==> config.mk <==
export PLATFORM = asap7
export DESIGN_NAME = fetch_queue
export DESIGN_NICKNAME = d
export VERILOG_FILES = /design/src/rtl/fetch_queue.sv
export SDC_FILE = /design/constraint.sdc
export NUM_CORES = 1
export LEC_CHECK = 0
export BUFFER_PORTS_ARGS = -buffer_cell BUFx2_ASAP7_75t_R
export CAP_MARGIN = 20
export CELL_PAD_IN_SITES_DETAIL_PLACEMENT = 1
export CELL_PAD_IN_SITES_GLOBAL_PLACEMENT = 1
export CORE_ASPECT_RATIO = 1.25
export CORE_MARGIN = 1
export CORE_UTILIZATION = 53
export CORNER = TC
export DETAILED_ROUTE_END_ITERATION = 7
export MAX_ROUTING_LAYER = M5
export PLACE_DENSITY_LB_ADDON = 0.1
export SYNTH_ARGS = -nofsm -noshare
export SYNTH_HDL_FRONTEND = slang
export SYNTH_SLANG_ARGS = --single-unit
==> constraint.sdc <==
# times in ps, capacitances in fF
create_clock -name clk -period 900 [get_ports clk]
set_input_delay 180 -clock clk [delete_from_list [all_inputs] [get_ports clk]]
set_output_delay 180 -clock clk [all_outputs]
set_load 5 [all_outputs]
==> src/rtl/fetch_queue.sv <==
//------------------------------------------------------------------------------
// Module      : fetch_queue
// Description : Instruction prefetch queue. Issues sequential word fetches,
//               buffers {instr, pc} in an in-order FIFO, and flushes on redirect.
//               Optional macro FQ_BYPASS_EN allows a new request in the same
//               cycle a response returns (one fetch per cycle).
// Revision    : 1.0 - initial release
//------------------------------------------------------------------------------
`default_nettype none

module fetch_queue #(
    parameter int              XLEN     = 32,
    parameter int              DEPTH    = 4,
    parameter logic [XLEN-1:0] RESET_PC = '0
) (
    input  logic                     clk,
    input  logic                     rst,
    input  logic                     flush,
    input  logic [XLEN-1:0]          redirect_pc,
    output logic                     mem_req,
    output logic [XLEN-1:0]          mem_addr,
    input  logic                     mem_gnt,
    input  logic                     mem_rvalid,
    input  logic [XLEN-1:0]          mem_rdata,
    input  logic                     deq,
    output logic                     out_valid,
    output logic [XLEN-1:0]          out_instr,
    output logic [XLEN-1:0]          out_pc,
    output logic [$clog2(DEPTH):0]   count
);

    localparam int PW = $clog2(DEPTH);
    localparam int CW = PW + 1;

    localparam logic [CW-1:0] C_FULL    = CW'(DEPTH);
    localparam logic [CW-1:0] C_FULL_M1 = CW'(DEPTH - 1);

    localparam logic [1:0] S_IDLE  = 2'd0;
    localparam logic [1:0] S_WAIT  = 2'd1;
    localparam logic [1:0] S_DRAIN = 2'd2;

    logic [1:0]      state_q,    state_d;
    logic [XLEN-1:0] fetch_pc_q, fetch_pc_d;
    logic [XLEN-1:0] pend_pc_q,  pend_pc_d;
    logic [PW-1:0]   head_q,     head_d;
    logic [PW-1:0]   tail_q,     tail_d;
    logic [CW-1:0]   count_q,    count_d;
    logic [XLEN-1:0] instr_q [DEPTH];
    logic [XLEN-1:0] instr_d [DEPTH];
    logic [XLEN-1:0] pc_q    [DEPTH];
    logic [XLEN-1:0] pc_d    [DEPTH];

    logic w_gnt_fire;
    logic w_enq;
    logic w_deq;

    assign w_gnt_fire = mem_req & mem_gnt;
    assign w_enq      = mem_rvalid & (state_q == S_WAIT) & ~flush;
    assign w_deq      = deq & out_valid & ~flush;

    assign mem_addr  = fetch_pc_q;
    assign out_valid = (count_q != '0);
    assign out_instr = instr_q[head_q];
    assign out_pc    = pc_q[head_q];
    assign count     = count_q;

    // State register
    always_ff @(posedge clk or negedge rst) begin
        if (!rst) begin
            state_q <= S_IDLE;
        end else begin
            state_q <= state_d;
        end
    end

    // Next-state logic; a grant taken together with flush is still in flight
    always_comb begin
        state_d = state_q;
        case (state_q)
            S_IDLE: begin
                if (w_gnt_fire) state_d = flush ? S_DRAIN : S_WAIT;
            end
            S_WAIT: begin
                if (w_gnt_fire)      state_d = flush ? S_DRAIN : S_WAIT;
                else if (mem_rvalid) state_d = S_IDLE;
                else if (flush)      state_d = S_DRAIN;
            end
            S_DRAIN: begin
                if (mem_rvalid) state_d = S_IDLE;
            end
            default: state_d = S_IDLE;
        endcase
    end

    // Output logic; request is held low while in reset
    always_comb begin
        mem_req = 1'b0;
        if (rst) begin
            case (state_q)
                S_IDLE:  mem_req = (count_q < C_FULL);
`ifdef FQ_BYPASS_EN
                S_WAIT:  mem_req = mem_rvalid & (count_q < C_FULL_M1);
`else
                S_WAIT:  mem_req = 1'b0;
`endif
                default: mem_req = 1'b0;
            endcase
        end
    end

    always_comb begin
        fetch_pc_d = fetch_pc_q;
        pend_pc_d  = pend_pc_q;
        head_d     = head_q;
        tail_d     = tail_q;
        count_d    = count_q;
        instr_d    = instr_q;
        pc_d       = pc_q;

        if (w_gnt_fire) begin
            pend_pc_d  = fetch_pc_q;
            fetch_pc_d = fetch_pc_q + XLEN'(4);
        end

        if (flush) begin
            fetch_pc_d = redirect_pc & ~XLEN'(3);
            head_d     = '0;
            tail_d     = '0;
            count_d    = '0;
        end else begin
            if (w_enq) begin
                instr_d[tail_q] = mem_rdata;
                pc_d[tail_q]    = pend_pc_q;
                tail_d          = tail_q + PW'(1);
            end
            if (w_deq) begin
                head_d = head_q + PW'(1);
            end
            case ({w_enq, w_deq})
                2'b10:   count_d = count_q + CW'(1);
                2'b01:   count_d = count_q - CW'(1);
                default: count_d = count_q;
            endcase
        end
    end

    always_ff @(posedge clk or negedge rst) begin
        if (!rst) begin
            fetch_pc_q <= RESET_PC;
            pend_pc_q  <= '0;
            head_q     <= '0;
            tail_q     <= '0;
            count_q    <= '0;
            for (int i = 0; i < DEPTH; i++) begin
                instr_q[i] <= '0;
                pc_q[i]    <= '0;
            end
        end else begin
            fetch_pc_q <= fetch_pc_d;
            pend_pc_q  <= pend_pc_d;
            head_q     <= head_d;
            tail_q     <= tail_d;
            count_q    <= count_d;
            instr_q    <= instr_d;
            pc_q       <= pc_d;
        end
    end

endmodule

`default_nettype wire

==> impl_metrics.json, run 1 <==
{
  "status": "finished, violations left",
  "violations": "slew limit",
  "ir_drop_mv": 1.467,
  "grt_pass1_vias": 15524,
  "synth.cell_area_um2": 236.7,
  "powerDensity_mw_per_mm2": 4170,
  "dieWidth_um": 20.90,
  "ys_types": 39,
  "dp_cells": 2157,
  "path_class": "reg -> out",
  "clk_latency_ps": 88,
  "fin_nets": 2073,
  "holdPathEnd": "pc_q[90]",
  "grt_pass1_wl_um": 8065,
  "hold_buffers": 0,
  "min_from": "pc_q[90]",
  "switching_share_pct": 35.03,
  "drc": 0,
  "dieArea_um2": 535.7,
  "diodes": 0,
  "io_pins": 171,
  "stdcell_area_um2": 268.2,
  "antenna_left": 0,
  "cp_data_arrival_time_ps": 510,
  "cp_max_fo": 126,
  "yosysMostFrequentCell": "DFFASRHQNx1",
  "post-route-period-util_pct": 76.65,
  "drt_first_pass_iters": 4,
  "comb_power_share_pct": 29.0,
  "worstReg2RegEnd": "instr_q[1]",
  "rows": 87,
  "clock_sinks": 317,
  "holdPathStages": 1,
  "worstMarginPinSlew_ps": 400.9,
  "initial_core_util_pct": 53.48,
  "internal-power_mw": 0.7263,
  "cts_inserted_buffers": 18,
  "clk_pin_slew_ps": 17,
  "cts-resized-gates": 0,
  "maxCapViolCount": 0,
  "yosys_warnings": 1,
  "clock_power_share_pct": 27.3,
  "yosysTopAreaCell": "DFFASRHQNx1",
  "tritoncts": "built",
  "synth_area_leaders": "DFFASRHQNx1, AO21x1, AND2x2",
  "place_ws_ps": 317.5,
  "switching_power_mw": 0.3918,
  "power_leakage_nw": 211.4,
  "h-tree-depth": 1,
  "hold_class": "reg -> reg",
  "port_buffers": 164,
  "drive_gt1_share_pct": 28.49,
  "cts_buffer_depth": 3,
  "max_slew_margin_pct": -25.27,
  "area_growth_pct": 13.29,
  "timing.fmax_mhz": 1450,
  "ff2ff_setup_slack_ps": 486,
  "critPathCaptureType": "output pin",
  "cts_setup_buffers": 0,
  "setup_viol": 0,
  "crit_chain": "BUFx3, BUFx6f, OR2x2, OAI21x1, AO21x1, BUFx2",
  "grt_remaining_overflow": 0,
  "yosysTopAreaCellShare_pct": 50.76,
  "drt-total-wl_um": 5080,
  "synth_flop_cell": "DFFASRHQNx1",
  "syn_inst": 1596,
  "grt_use_total_pct": 15.04,
  "synth-seq-cells": 317,
  "dpl.hpwl_um": 3176,
  "reg2reg_depth": 6,
  "place_area_um2": 260.9,
  "core_um2": 442.7,
  "via_per_inst": 7.275,
  "critPathMaxStageDelay_ps": 92,
  "synth_common_cells": "DFFASRHQNx1, AO21x1, AND2x2",
  "gp_congestion": 0.5821,
  "critPathRequiredTime_ps": 720,
  "rr_startpoint": "state_q[0]",
  "final.setup.worst_slack_ps": 210.1,
  "fin_cells": 2189,
  "drt_iter0_markers": 403,
  "power_frac_seq_pct": 43.7,
  "multi_input_area_um2": 102.3,
  "drv_slew": 61,
  "cts_root_buffer": "BUFx8",
  "nFillCells": 3200,
  "finalClockSkew_ps": 8.178,
  "seqCellArea_um2": 120.2,
  "cp_num_buf_inv": 3,
  "wl_per_cell_um": 2.321,
  "synth-seq-area-share_pct": 50.76,
  "crit_slowest_cell": "BUFx6f",
  "start_kind": "register",
  "rsz0062_at_grt": "no",
  "tns_ps": 0,
  "report.final.hold_viol_count": 0,
  "crit_family": "buffers and inverters",
  "synth-async-reset-ratio_pct": 100.0,
  "grt_max_degree": 175,
  "via_count": 15924,
  "min_period_ps": 689.9,
  "avgSynthCellArea_um2": 0.1483,
  "dieHeight_um": 25.63
}
==> power by group through the flow <==
stage	logic, mW	registers, mW	clock network, mW
global placement	0.322	0.496	0
finish	0.324	0.489	0.305
global route	0.340	0.493	0.320
floorplan	0.245	0.488	0
CTS	0.327	0.489	0.308
detailed placement	0.326	0.497	0
==> layer usage <==
layer	track usage, %	routed length, um
M2	27.64	1922
M3	24.80	2630
M4	2.207	440
M5	1.499	87
M6	-	0
M7	-	0
==> flip-flops by register name, indices dropped and copies added (netlist names) <==
| signal | cells |
|---|---|
| tail_q | 2 |
| pend_pc_q | 30 |
| mem_addr | 30 |
| instr_q | 128 |
| count | 3 |
| pc_q | 120 |
| state_q | 2 |
| head_q | 2 |
==> area by class of cell <==
class,instances,share of cell area (%)
multi-input cells,1050,38.15
clock buffers,28,2.555
inverters,111,1.832
clock inverters,4,0.1631
well taps,174,1.892
flip-flops and latches,317,44.81
tie cells,321,5.235
repair buffers,184,5.366
==> cells by family after synthesis <==
kind of cell / share of synthesized area (%)
AOI/OAI and AO/OA: 23.76
xor gates and xnor gates: 0.5420
buffers and inverters: 5.980
DFF: 50.76
other: 0.03695
and+or+nand+nor: 18.92
==> per-stage QoR <==
| stage | util [%] | power, mW | hold slack, ps |
|---|---|---|---|
| finish | 60.58 | 1.118 | 56.68 |
| global route | 60.58 | 1.153 | 57.60 |
| CTS | 60.58 | 1.125 | 57.10 |
| detailed placement | 58.94 | 0.8235 | 57.61 |
| global placement | 58.94 | 0.8179 | 56.36 |
| floorplan | - | 0.7331 | 54.61 |
==> how the worst max path moves through the flow <==
stage | from | endpoint | depth (start not counted)
after CTS | head_q[0] | out_pc[24] | 6
after floorplan | head_q[0] | out_pc[22] | 6
final | head_q[0] | out_instr[9] | 6
after global routing | head_q[0] | out_instr[8] | 6
after detailed placement | head_q[0] | out_pc[30] | 6
after global placement | head_q[0] | out_pc[30] | 6
==> placed cells by master (no fill, tap or decap), types with 13 or more instances in the layout <==
master / netlist / final
DFFASRHQNx1: 317 / 317
TIEHIx1: 1 / 317
AO21x1: 218 / 218
BUFx2: 97 / 167
AND2x2: 133 / 133
NAND2x1: 129 / 129
INVx1: 110 / 108
NOR2x1: 106 / 106
AOI21x1: 92 / 92
OA21x2: 69 / 69
OR2x2: 68 / 68
OA211x2: 68 / 68
OAI21x1: 67 / 67
OR3x1: 23 / 23
OR4x1: 16 / 16
BUFx16f: 0 / 16
AND3x1: 13 / 13
No activity file was read; power rests on OpenSTA's default activity.
==> run 2, diff against run 1 <==
--- a/config.mk
+++ b/config.mk
@@ -11,7 +11,7 @@
 export CELL_PAD_IN_SITES_GLOBAL_PLACEMENT = 1
 export CORE_ASPECT_RATIO = 1.25
 export CORE_MARGIN = 1
-export CORE_UTILIZATION = 53
+export CORE_UTILIZATION = 44
 export CORNER = TC
 export DETAILED_ROUTE_END_ITERATION = 7
 export MAX_ROUTING_LAYER = M5
==> constraint.sdc (replaced) <==
# times in ps, capacitances in fF
create_clock -name clk -period 570 [get_ports clk]
set_input_delay 114 -clock clk [delete_from_list [all_inputs] [get_ports clk]]
set_output_delay 114 -clock clk [all_outputs]
set_load 5 [all_outputs]
==> impl_metrics.json, run 2 (same netlist as run 1, synthesis figures left out) <==
{
  "antenna_left": 0,
  "critPathCaptureType": "output pin",
  "drt_iter0_markers": 425,
  "drive_gt1_share_pct": 28.49,
  "power_leakage_nw": 211.2,
  "clk_latency_ps": 92,
  "utilization_pct": 50.61,
  "crit_chain": "BUFx10, OA211x2, AO21x1, BUFx2",
  "tns_ps": 0,
  "port_buffers": 164,
  "io_pins": 171,
  "critPathMaxStageDelay_ps": 73,
  "start_kind": "register",
  "cp_data_arrival_time_ps": 409,
  "crit_slowest_cell": "OA211x2",
  "cts-resized-gates": 0,
  "powerDensity_mw_per_mm2": 6534,
  "fin_nets": 2075,
  "critPathRequiredTime_ps": 456,
  "dieHeight_um": 27.93,
  "place_ws_ps": 146.9,
  "grt_remaining_overflow": 0,
  "status": "complete, no violations",
  "min_period_ps": 522.8,
  "via_per_inst": 7.293,
  "largest_reg_flops": 128,
  "cts_inserted_buffers": 18,
  "drv_slew": 0,
  "ir_drop_mv": 2.692,
  "core_um2": 530.5,
  "initial_core_util_pct": 44.63,
  "via_count": 16080,
  "path_depth": 4,
  "timing.fmax_mhz": 1913,
  "wl_per_cell_um": 2.419,
  "cts_buffer_depth": 3,
  "reg_top3": "instr_q: 128 flops, pc_q: 120 flops",
  "clk_pin_slew_ps": 19,
  "nFillCells": 3482,
  "gp_congestion": 0.5773,
  "hold_class": "in -> async",
  "most-common-layout-cells": "DFFASRHQNx1, TIEHIx1, AO21x1",
  "cp_max_fo": 187,
  "crit_family": "compound AO/OA/AOI/OAI gates",
  "clock_sinks": 317,
  "rsz0062_at_grt": "no",
  "hold_ws_ps": 23.65,
  "cts_root_buffer": "BUFx8",
  "ff2ff_setup_slack_ps": 206,
  "final.setup.worst_slack_ps": 47.23,
  "finalClockSkew_ps": 10.62,
  "drt-total-wl_um": 5333,
  "regMostFlops": "instr_q",
  "grt_pass1_vias": 15579,
  "drt_first_pass_iters": 4,
  "grt_pass1_wl_um": 8310,
  "dpl.hpwl_um": 3255,
  "diodes": 0,
  "drc": 0,
  "dieArea_um2": 635.4,
  "grt_use_total_pct": 13.04,
  "setup_viol": 0,
  "cts_setup_buffers": 0,
  "max_slew_margin_pct": 10.24,
  "grt_max_degree": 188,
  "hold_buffers": 0,
  "report.final.hold_viol_count": 0,
  "cp_num_buf_inv": 2,
  "post-route-period-util_pct": 91.71,
  "reg2reg_depth": 6,
  "area_growth_pct": 13.40,
  "dieWidth_um": 22.75,
  "tritoncts": "built",
  "path_class": "reg -> out",
  "h-tree-depth": 1,
  "rows": 95,
  "worstMarginPinSlew_ps": 287.2,
  "maxCapViolCount": 0
}
## run 2: changes by cell type in the layout (fill, tap and decap cells not counted), sizes merged
cell	before	now
INV	115	117
BUF	212	210
## run 2: report_power, final
group	total, mW	switching, mW	internal, mW
sequential	0.772	0.100	0.671
combinational	0.513	0.291	0.223
clock	0.469	0.230	0.239
total	1.75	0.621	1.13
## run 2: worst reg2reg max path, stage by stage (launching register included)
cell and delay, ps:
DFFASRHQNx1 74, INVx1 20, AND4x2 51, AND3x1 84, BUFx6f 65, NOR2x1 35, AO21x1 25
## run 2: routing by layer
metal  up-vias  track usage (%)  routed length, um
M1        5809                -                  -
M2        9462            24.22               2130
M3         720            21.34               2725
M4          89            1.633                375
M5           0            1.524                101
M6           0                -                  0
M7           -                -                  0
## run 2: area by class of cell
| class | instances | area, um^2 | area share, % |
|---|---|---|---|
| Timing Repair Buffer | 186 | 14.62 | 5.447 |
| Tap cell | 190 | 5.540 | 2.064 |
| Clock buffer | 24 | 6.386 | 2.379 |
| Clock inverter | 6 | 0.4666 | 0.1738 |
| Multi-Input combinational cell | 1050 | 102.3 | 38.11 |
| Tie cell | 321 | 14.04 | 5.230 |
| Inverter | 111 | 4.913 | 1.830 |
| Sequential cell | 317 | 120.2 | 44.76 |
## run 2: final timing paths
check                                start       endpoint
max                              head_q[0]  out_instr[27]
max in group asynchronous              rst      pc_q[114]
min reg2reg                       pc_q[81]       pc_q[81]
min                                    rst    instr_q[89]
min in group clk           redirect_pc[16]   mem_addr[16]
max reg2reg                     state_q[0]   instr_q[127]
## run 2: metrics by stage
stage | area (um^2) | instances | total power, mW
CTS | 268.5 | 2205 | 1.768
detailed placement | 261.6 | 2175 | 1.304
global route | 268.5 | 2205 | 1.811
floorplan | 250.7 | 1915 | 1.157
global placement | 261.6 | 2175 | 1.297
finish | 268.5 | 2205 | 1.754
==> run 3, diff against run 2 <==
--- a/config.mk
+++ b/config.mk
@@ -16,6 +16,7 @@
 export DETAILED_ROUTE_END_ITERATION = 7
 export MAX_ROUTING_LAYER = M5
 export PLACE_DENSITY_LB_ADDON = 0.1
+export RECOVER_POWER = 25
 export SYNTH_ARGS = -nofsm -noshare
 export SYNTH_HDL_FRONTEND = slang
 export SYNTH_SLANG_ARGS = --single-unit
==> impl_metrics.json, run 3 (same netlist as run 1, synthesis figures left out) <==
{
  "grt_use_total_pct": 13.04,
  "most-common-layout-cells": "DFFASRHQNx1, TIEHIx1, AO21x1",
  "rows": 95,
  "largest_reg_flops": 128,
  "grt_pass1_wl_um": 8310,
  "drc": 0,
  "cts_buffer_depth": 3,
  "clk_latency_ps": 92,
  "cp_data_arrival_time_ps": 396,
  "seqCellArea_um2": 120.2,
  "multi_input_area_um2": 102.3,
  "nFillCells": 3484,
  "via_per_inst": 7.282,
  "reg2reg_depth": 6,
  "drt-total-wl_um": 5329,
  "gp_congestion": 0.5773,
  "via_count": 16057,
  "tns_ps": 0,
  "area_growth_pct": 13.32,
  "rsz0062_at_grt": "no",
  "cts_setup_buffers": 0,
  "cts_root_buffer": "BUFx8",
  "ir_drop_mv": 2.693,
  "ff2ff_setup_slack_ps": 205,
  "path_class": "reg -> out",
  "grt_pass1_vias": 15579,
  "max_slew_margin_pct": -54.88,
  "dieArea_um2": 635.4,
  "report.final.hold_viol_count": 0,
  "timing.fmax_mhz": 1960,
  "setup_viol": 0,
  "clk_pin_slew_ps": 25,
  "grt_remaining_overflow": 0,
  "drt_first_pass_iters": 4,
  "critPathCaptureType": "output pin",
  "post-route-period-util_pct": 89.51,
  "dpl.hpwl_um": 3255,
  "cts-resized-gates": 0,
  "drv_slew": 113,
  "port_buffers": 164,
  "violations": "slew limit",
  "core_um2": 530.5,
  "worstSetupEndpoint": "out_instr[27]",
  "io_pins": 171,
  "min_period_ps": 510.2,
  "worstMarginPinSlew_ps": 495.6,
  "crit_start": "head_q[0]",
  "status": "finished, violations left",
  "worstReg2RegEnd": "instr_q[127]",
  "finalClockSkew_ps": 10.38,
  "fin_nets": 2075,
  "dieHeight_um": 27.93,
  "cp_max_fo": 187,
  "regMostFlops": "instr_q",
  "grt_max_degree": 188,
  "initial_core_util_pct": 44.63,
  "cts_inserted_buffers": 18,
  "powerDensity_mw_per_mm2": 6538,
  "clock_sinks": 317,
  "tritoncts": "built",
  "start_kind": "register",
  "hold_buffers": 0,
  "rr_startpoint": "state_q[0]",
  "reg_top3": "instr_q: 128 flops, pc_q: 120 flops",
  "dieWidth_um": 22.75,
  "antenna_left": 0,
  "critPathRequiredTime_ps": 456,
  "hold_ws_ps": 39.48,
  "drive_gt1_share_pct": 28.49,
  "maxCapViolCount": 0,
  "drt_iter0_markers": 427,
  "h-tree-depth": 1,
  "wl_per_cell_um": 2.417,
  "hold_class": "in -> reg",
  "diodes": 0,
  "power_leakage_nw": 210.8
}
-- run 3: changes by cell type in the layout (fill, tap and decap cells not counted) --
cell	previous run	this run
BUFx2	165	169
BUFx6f	9	8
BUFx3	12	10
BUFx8	5	4
-- run 3: worst min-delay path by stage --
stage	from	to	slack, ps	cells past startpoint
2_1_floorplan	pc_q[81]	pc_q[81]	55	1
3_3_place_gp	pc_q[81]	pc_q[81]	56	1
3_5_place_dp	pc_q[81]	pc_q[81]	57	1
4_1_cts	rst	instr_q[89]	24	1
5_1_grt	redirect_pc[4]	mem_addr[4]	39	3
6_report	redirect_pc[16]	mem_addr[16]	39	2
-- run 3: area by class of cell --
class	instances	share of cell area [%]
clock inverters	6	0.1739
repair buffers	186	5.375
inverters	111	1.832
clock buffers	24	2.381
flip-flops and latches	317	44.80
tie cells	321	5.234
well taps	190	2.065
multi-input cells	1050	38.14
-- run 3: worst max-delay path, stage by stage, from the launching register on --
cell and delay [ps]:
DFFASRHQNx1 72, BUFx10 70, OA211x2 70, AO21x1 24, BUFx2 28
-- run 3: layer usage --
metal | up-vias | GRT usage (%) | routed length, um
M1 | 5809 | - | -
M2 | 9446 | 24.22 | 2123
M3 | 713 | 21.34 | 2725
M4 | 89 | 1.633 | 379
M5 | 0 | 1.524 | 101
M6 | 0 | - | 0
M7 | - | - | 0
-- run 3: report_power, final --
part / internal (mW) / leakage [nW] / switching, mW / total, mW
Clock: 0.239 / 10.4 / 0.230 / 0.469
Combinational: 0.222 / 142 / 0.290 / 0.513
Sequential: 0.672 / 58.2 / 0.100 / 0.772
Total: 1.13 / 211 / 0.621 / 1.75
-- run 3: through the flow --
step | instance area, um^2 | setup WS [ps] | utilization (%) | total power [mW] | instances
3_3_place_gp | 261.6 | 150.3 | 49.31 | 1.297 | 2175
5_1_grt | 268.3 | 43.15 | 50.57 | 1.811 | 2205
3_5_place_dp | 261.6 | 146.9 | 49.31 | 1.304 | 2175
4_1_cts | 268.5 | 54.31 | 50.61 | 1.768 | 2205
6_report | 268.3 | 59.78 | 50.57 | 1.754 | 2205
2_1_floorplan | 250.7 | 209.9 | - | 1.157 | 1915
